[config.mk]
export PLATFORM = ihp-sg13g2
export DESIGN_NAME = shift_add_mult
export DESIGN_NICKNAME = d
export VERILOG_FILES = /design/src/rtl/shift_add_mult.sv
export SDC_FILE = /design/constraint.sdc
export NUM_CORES = 1
export LEC_CHECK = 0
export CAP_MARGIN = 20
export CORE_MARGIN = 20
export CORE_UTILIZATION = 32
export CTS_BUF_LIST = sg13g2_buf_4
export DETAILED_ROUTE_END_ITERATION = 10
export DONT_BUFFER_PORTS = 1
export GPL_ROUTABILITY_DRIVEN = 0
export GPL_TIMING_DRIVEN = 1
export HOLD_SLACK_MARGIN = 0.02
export PLACE_DENSITY = 0.49
export SYNTH_ARGS = -nofsm -noshare
export SYNTH_HDL_FRONTEND = slang
export SYNTH_SLANG_ARGS = --single-unit
[constraint.sdc]
create_clock -name clk -period 1.5 [get_ports clk]
set_clock_uncertainty 0.05 [all_clocks]
set_input_delay 0.3 -clock clk [delete_from_list [all_inputs] [get_ports clk]]
set_output_delay 0.3 -clock clk [all_outputs]
set_load 0.02 [all_outputs]
[src/rtl/shift_add_mult.sv]
// Unsigned sequential shift-and-add multiplier (go/busy/done handshake).
// Latency: W cycles of busy, then a one-cycle done pulse (fewer with EARLY_EXIT).
// Backpressure: none; go is only sampled in IDLE and ignored otherwise.
module shift_add_mult #(
  parameter int W          = 4,
  parameter int CW         = 3,
  parameter bit EARLY_EXIT = 1'b0
) (
  input  logic            clk,
  input  logic            rst,
  input  logic            go,
  input  logic [W-1:0]    a,
  input  logic [W-1:0]    b,
  output logic [2*W-1:0]  p,
  output logic            done,
  output logic            busy,
  output logic [CW-1:0]   cnt_out
);

  typedef enum logic [1:0] {IDLE, ITER, DONE} state_t;

  state_t          state;
  logic [2*W-1:0]  a_sh;     // multiplicand, shifted left each iteration
  logic [W-1:0]    b_sh;     // multiplier, shifted right each iteration
  logic [CW-1:0]   cnt;      // remaining iterations

  logic [CW-1:0]   cnt_dec;
  logic [W-1:0]    b_next;
  logic            last_iter;

  // Next-iteration values used to decide whether this ITER cycle is the last one
  assign cnt_dec   = cnt - 1'b1;
  assign b_next    = b_sh >> 1;
  assign last_iter = (cnt_dec == '0) || (EARLY_EXIT && (b_next == '0));

  assign cnt_out = cnt;

  // Control FSM and datapath; busy/done are registered Moore outputs
  always_ff @(posedge clk or negedge rst) begin
    if (!rst) begin
      state <= IDLE;
      a_sh  <= '0;
      b_sh  <= '0;
      cnt   <= '0;
      p     <= '0;
      done  <= 1'b0;
      busy  <= 1'b0;
    end else begin
      case (state)
        IDLE: begin
          if (go) begin
            a_sh <= {{W{1'b0}}, a};
            b_sh <= b;
            p    <= '0;
            cnt  <= CW'(W);
            // A zero multiplier needs no iterations when early exit is enabled
            if (EARLY_EXIT && (b == '0)) begin
              state <= DONE;
              done  <= 1'b1;
            end else begin
              state <= ITER;
              busy  <= 1'b1;
            end
          end
        end
        ITER: begin
          if (b_sh[0]) begin
            p <= p + a_sh;
          end
          a_sh <= a_sh << 1;
          b_sh <= b_next;
          cnt  <= cnt_dec;
          if (last_iter) begin
            state <= DONE;
            busy  <= 1'b0;
            done  <= 1'b1;
          end
        end
        DONE: begin
          state <= IDLE;
          done  <= 1'b0;
        end
        default: begin
          state <= IDLE;
          busy  <= 1'b0;
          done  <= 1'b0;
        end
      endcase
    end
  end

endmodule
Word-level counts from Yosys, hierarchy flattened
Index checks and enable logic that the tools add are counted.

Add/subtract/negate cells: 2. $mul: 0. Divide/modulo/power cells: 0. $lt $le $gt $ge: 0. Equality and inequality tests: 5. Shifts and indexed selects: 0. Multiplexer cells: 17. Bitwise logic cells: 2. Reductions and logical operators: 8.

Operators with widths (number): 8-bit case mux with 2 select lines (2); 8-bit two-way mux (3); 8-bit adder (1); 4-bit case mux with 2 select lines (1); 2-bit != test (second input constant) (3); 3-bit case mux with 2 select lines (1); 2-bit AND reduction (3); 3-bit AND reduction (2); 2-bit two-way mux (2); 4-bit two-way mux (1); 2-bit case mux with 2 select lines (1); 3-bit zero test (1); 1-bit two-way mux (3); 3-bit two-way mux (1); 1-bit case mux with 3 select lines (1); 3-bit by 1-bit subtractor with 3-bit output (second input constant) (1); 2-bit by 1-bit == test with 1-bit output (second input constant) (1); 2-bit == test (second input constant) (1); 2-bit zero test (1); 1-bit NOT (2); 1-bit case mux with 2 select lines (1); 2-bit nonzero test (1).

Register bits after elaboration: 27. Latch bits: 0. Memory bits (writable): 0. Memory bits (read-only): 0. Input port bits: 11. Output and inout bits: 13. Word-level logic and storage cells: 41. Memories: 0.

Longest topological paths before layout
Gate-level depths: netlist of the first run.

Depth after elaboration: 4. Gate-level depth with buffers: 8.

Worst setup path before layout of the first run
No wires, ideal clock.

Path kind: register -> register. Start point: register p[0]. End point: register p[5]. Library setup time: 118 ps. Data arrival time: 1138 ps. Path slack: 194 ps. Cell stages (with the launch flop): 8. Path buffers: 0. Period minus slack after synthesis: 1306 ps. Cell sequence: dfrbpq_1 -> nand3_1 -> a221oi_1 -> o21ai_1 -> a21o_1 -> xnor2_1 -> o21ai_1 -> a21o_1.

Longest elaborated chain between the ends: 3.

RTL lines: start, declared (line 14) `output logic [2*W-1:0] p,`; start signal, assigned (line 68) `p <= p + a_sh;`; 8-bit adder (line 68); 8-bit two-way mux (line 67) `if (b_sh[0]) begin`; 8-bit case mux with 2 select lines (line 49) `case (state)`.

Every way passes these cells. The select of a mux whose other input is x is not followed. A chain may end at the register's enable or synchronous reset.

Final worst setup path of the first run
Ends and elaborated chain as after synthesis.

==> flow_metrics.env, run 1 <==
export IMPL_max_cap_violations=0
export IMPL_drc_errors=0
export IMPL_fin_crit_sh=0.907
export IMPL_area_delta_synth_final_pct=4.53
export IMPL_internal_power_uw=1820
export IMPL_power_density_mw_per_mm2=962
export IMPL_final_setup_tns_ps=0
export IMPL_fmax_mhz=735
export IMPL_cts_buffer_depth=2
export IMPL_setup_ws_ps=139
export IMPL_drtAntennaViolNets=0
export IMPL_h_tree_depth=2
export IMPL_grt_pass1_wl_mm=8.09
export IMPL_p_sw_frac=0.328
export IMPL_clkPwrFrac=0.104
export IMPL_clock_latency_ps=200
export IMPL_drt_total_wl_mm=5.10
export IMPL_grt_ovfl_total=0
export IMPL_p_comb_frac=0.274
export IMPL_syn_nets=184
export IMPL_hpwl_mm=3.83
export IMPL_die_w_um=132
export IMPL_postSynthAreaPerCell_um2=15.5
export IMPL_numCtsBuffers=5
export IMPL_power_switching_uw=885
export IMPL_synth_top_area_frac=0.493
export IMPL_nWellTaps=0
export IMPL_grt_use_total=0.0422
export IMPL_cts_tree="done"
export IMPL_cts_repair_resized=0
export IMPL_clockRootBuffer="buf_4"
export IMPL_leakage_uw=0.328
export IMPL_synth_cells=173
export IMPL_path_class="register to register"
export IMPL_crit_path_start_kind="register"
export IMPL_antenna_found_initial=0
export IMPL_layout_common_cells="nand2_1, dfrbpq_1, o21ai_1"
export IMPL_setup_viol=0
export IMPL_core_region_area_mm2=0.00793
export IMPL_synthTopCellsByArea="dfrbpq_1, o21ai_1, nand2_1"
export IMPL_drv_fanout=0
export IMPL_via_count=1212
export IMPL_first_iter_violations=56
export IMPL_slew_headroom=0.873
export IMPL_die_area_mm2=0.0173
export IMPL_synth_warning_count=1
export IMPL_arrival_ps=1390
export IMPL_drive_gt1_frac=0.0374
export IMPL_io_pins=24
export IMPL_fill_cells=527
export IMPL_syn_area_mm2=0.00269
export IMPL_n_antenna_cell=0
export IMPL_hold_violations=0
export IMPL_routedWlPerCell_um=27.3
export IMPL_die_h_um=132
export IMPL_synth_cell_type_count=24
export IMPL_required_ps=1530
export IMPL_end_kind="register"
export IMPL_rsz0062_at_grt="false"
export IMPL_fin_nets=199
export IMPL_ir_worst_vdd_v=0.00719
export IMPL_avgViaCountPerCell=6.48
export IMPL_grt_max_degree=28
export IMPL_yosysSeqAreaShare=0.493
export IMPL_slew_viol_final=0
export IMPL_rr_worst_depth=7
export IMPL_hp_class="input port to asynchronous set/reset pin"
export IMPL_first_global_vias=1219
export IMPL_portBuffers=0
export IMPL_worst_hold_slack_ps=150
export IMPL_pwr_share_seq=0.622
export IMPL_synth_top_area_cell="dfrbpq_1"
export IMPL_tightest_slew_ps=319
export IMPL_final_min_clock_period_ps=1360
export IMPL_numClockSinks=27
export IMPL_outcome="completed"
export IMPL_synth_seq_cells=27
export IMPL_start_util=0.339
export IMPL_std_cell_rows=23
export IMPL_clk_pin_slew_ps=50
export IMPL_dp_slack_ps=116
export IMPL_power_total_uw=2700
export IMPL_crit_fanout=5
export IMPL_synthFlopType="dfrbpq_1"
export IMPL_firstDrtPassIters=4
==> cell usage after synthesis, types with 4 or more instances <==
cell type,count
buf_1,4
a21oi_1,6
nand3b_1,4
nand2_1,27
a21o_1,7
inv_1,13
a22oi_1,13
nand3_1,4
dfrbpq_1,27
o21ai_1,23
and2_1,6
nor2_1,12
==> timing repair <==
| action | 4_1_cts | 5_1_grt |
|---|---|---|
| hold buffers | 0 | 0 |
| setup endpoints to repair | 0 | 2 |
| setup buffers | 0 | 1 |
==> registers in the layout, summed over array words and instances (netlist names) <==
| register | count |
|---|---|
| done | 1 |
| p | 8 |
| a_sh | 8 |
| state | 2 |
| busy | 1 |
| b_sh | 4 |
| cnt_out | 3 |
==> per-stage QoR <==
step	area, µm²	cells	utilization
after floorplan	2690	173	-
after global placement	2720	180	0.343
after detailed placement	2720	180	0.343
after CTS	2800	186	0.353
after global routing	2810	187	0.354
final	2810	187	0.354
==> metal layers <==
layer | wire length (µm) | track usage | vias up | part of all wire
Metal2 | 2770 | 0.107 | 547 | 0.54
Metal4 | 71 | 0 | 0 | 0.014
Metal3 | 2250 | 0.0672 | 12 | 0.44
Metal5 | 0 | 0 | - | 0
Metal1 | - | - | 653 | -
==> final timing paths <==
check                      startpoint          to  slack (ps)
min in group clk                 a[0]     a_sh[0]         160
max reg2reg                      p[0]        p[5]         140
max                              p[0]        p[5]         140
min reg2reg                   b_sh[1]     b_sh[1]         250
min                               rst  cnt_out[1]         150
max in group asynchronous         rst     b_sh[2]        1220
==> power groups by stage <==
stage | Sequential (µW) | Clock (µW) | Combinational [µW]
final | 1680 | 281 | 739
after global routing | 1720 | 318 | 837
after CTS | 1690 | 291 | 742
after detailed placement | 1710 | 0 | 739
after global placement | 1690 | 0 | 721
after floorplan | 1640 | 0 | 576
==> worst max-delay path, stage by stage, from the launching register on <==
cell,delay (ps)
dfrbpq_1,230
nand3_1,140
a221oi_1,220
o21ai_1,130
a21o_1,150
xnor2_1,110
o21ai_1,100
a21o_1,120
==> cell families after synthesis <==
| group | count (synthesis) | share of synthesized area |
|---|---|---|
| compound gates | 52 | 0.200 |
| xor+xnor | 5 | 0.0270 |
| buf+inv | 19 | 0.0480 |
| flops | 27 | 0.493 |
| mux | 3 | 0.0203 |
| simple gates | 67 | 0.212 |
==> final cells by class <==
cell class	count	area, µm²	share of cell area
Inverter	13	70.8	0.0252
Timing Repair Buffer	14	102	0.0362
Clock buffer	5	72.6	0.0259
Sequential cell	27	1320	0.471
Multi-Input combinational cell	127	1230	0.440
Clock inverter	1	5.44	0.00194
(Power assumes the default switching activity.)
==> inputs of run 2 (changes only) <==
CORE_MARGIN = not set   (was 20)
CORE_UTILIZATION = 50   (was 32)
PLACE_DENSITY = 0.69   (was 0.49)
==> run 2 against run 1 <==
Effect of this change: global-route usage up 1.7 points; clock-buffer cell count unchanged; wire length down 9.5%; sequential power about the same; die area down 32%; worst setup slack worse by 14 ps; sequential share of layout area down 0.24 points; largest cell class unchanged; largest power group unchanged.
==> flow_metrics.env, run 2 (synthesis gave the netlist of run 1 again) <==
export IMPL_placed_cells_incl_taps=181
export IMPL_antenna_found_initial=0
export IMPL_portBuffers=0
export IMPL_clockRootBuffer="buf_4"
export IMPL_ir_worst_vdd_v=0.0120
export IMPL_power_total_uw=2690
export IMPL_rsz0062_at_grt="false"
export IMPL_slew_headroom=0.887
export IMPL_std_cell_rows=19
export IMPL_first_global_vias=1278
export IMPL_grt_ovfl_total=0
export IMPL_top_regs="a_sh x8, p x8, b_sh x4"
export IMPL_drtAntennaViolNets=0
export IMPL_dp_slack_ps=135
export IMPL_drt_total_wl_mm=4.62
export IMPL_drive_gt1_frac=0.0370
export IMPL_cp_buffers_inverters=1
export IMPL_start_util=0.512
export IMPL_fin_crit_sh=0.917
export IMPL_via_count=1236
export IMPL_cts_buffer_depth=2
export IMPL_cts_repair_resized=0
export IMPL_crit_path_frequent_cell="a221oi_1"
export IMPL_hold_violations=0
export IMPL_numClockSinks=27
export IMPL_grt_max_degree=28
export IMPL_final_min_clock_period_ps=1370
export IMPL_die_h_um=108
export IMPL_tightest_slew_ps=284
export IMPL_clock_latency_ps=190
export IMPL_max_cap_violations=0
export IMPL_arrival_ps=1390
export IMPL_layoutNonFillerInstCount=189
export IMPL_grt_pass1_wl_mm=7.82
export IMPL_cts_tree="done"
export IMPL_end_kind="register"
export IMPL_layout_common_cells="nand2_1, dfrbpq_1, o21ai_1"
export IMPL_worst_hold_slack_ps=149
export IMPL_area_delta_synth_final_pct=5.07
export IMPL_setup_viol=0
export IMPL_fill_cells=302
export IMPL_path_class="register to register"
export IMPL_die_w_um=108
export IMPL_die_area_mm2=0.0117
export IMPL_hp_class="input port to asynchronous set/reset pin"
export IMPL_clk_pin_slew_ps=50
export IMPL_power_density_mw_per_mm2=953
export IMPL_io_pins=24
export IMPL_fin_nets=201
export IMPL_first_iter_violations=63
export IMPL_crit_fanout=5
export IMPL_h_tree_depth=2
export IMPL_drv_fanout=0
export IMPL_worst_path_max_delay_cell="dfrbpq_1"
export IMPL_core_region_area_mm2=0.00524
export IMPL_nWellTaps=0
export IMPL_leakage_uw=0.161
export IMPL_grt_use_total=0.0593
export IMPL_fmax_mhz=727
export IMPL_max_stage_delay_ps=220
export IMPL_outcome="completed"
export IMPL_final_setup_tns_ps=0
export IMPL_routedWlPerCell_um=24.4
export IMPL_numCtsBuffers=5
export IMPL_drc_errors=0
export IMPL_crit_path_start_kind="register"
export IMPL_slew_viol_final=0
export IMPL_n_antenna_cell=0
export IMPL_cp_cell_sequence="a21oi_1, a221oi_1, buf_1, or2_1, a221oi_1, nor2_1, mux2_1, nand4_1"
export IMPL_crit_family="compound AO/OA/AOI/OAI gates"
export IMPL_hpwl_mm=3.49
export IMPL_required_ps=1520
export IMPL_setup_ws_ps=125
export IMPL_firstDrtPassIters=4
export IMPL_avgViaCountPerCell=6.54
run 2: metrics by stage:
step	util	area, µm²
floorplan	-	2690
global placement	0.521	2730
detailed placement	0.521	2730
CTS	0.536	2810
global route	0.538	2820
finish	0.538	2820
run 2: area by class of cell:
type | count | area [µm²] | share of cell area
clock inverters | 1 | 5.44 | 0.00193
inverters | 13 | 70.8 | 0.0251
flip-flops and latches | 27 | 1320 | 0.469
clock buffers | 5 | 72.6 | 0.0257
repair buffers | 16 | 116 | 0.0412
multi-input cells | 127 | 1230 | 0.437
run 2: worst register-to-register path: cells and delay by family (launching register included):
family | cells | stage delay, ps
AOI/OAI and AO/OA | 3 | 450
and+or+nand+nor | 3 | 300
DFF | 1 | 220
muxes | 1 | 150
buffers and inverters | 1 | 100
run 2: path summary, 6_finish.rpt:
kind                              start         end  slack, ps  cells past startpoint
worst min register to register  b_sh[2]     b_sh[2]        240                      2
worst min-delay path                rst  cnt_out[2]        150                      0
max in group asynchronous           rst        p[6]       1220                      0
worst max-delay path               p[0]        p[7]        130                      8
min in group clk                   a[0]     a_sh[0]        160                      2
worst max register to register     p[0]        p[7]        130                      8
run 2: routing by layer:
metal | global-route usage | routed length (µm)
Metal2 | 0.154 | 2600
Metal3 | 0.0914 | 1960
Metal4 | 0 | 57
Metal5 | 0 | 0
run 2: power by group:
part           switching (µW)  internal, µW  total (µW)
Clock                     145           125         271
Combinational             425           310         735
Sequential                299          1380        1680
Total                     869          1820        2690
run 2: timing repair:
item                                    in CTS  in global routing
setup buffers                                0                  2
hold buffers                                 0                  0
endpoints found under the setup margin       0                  2
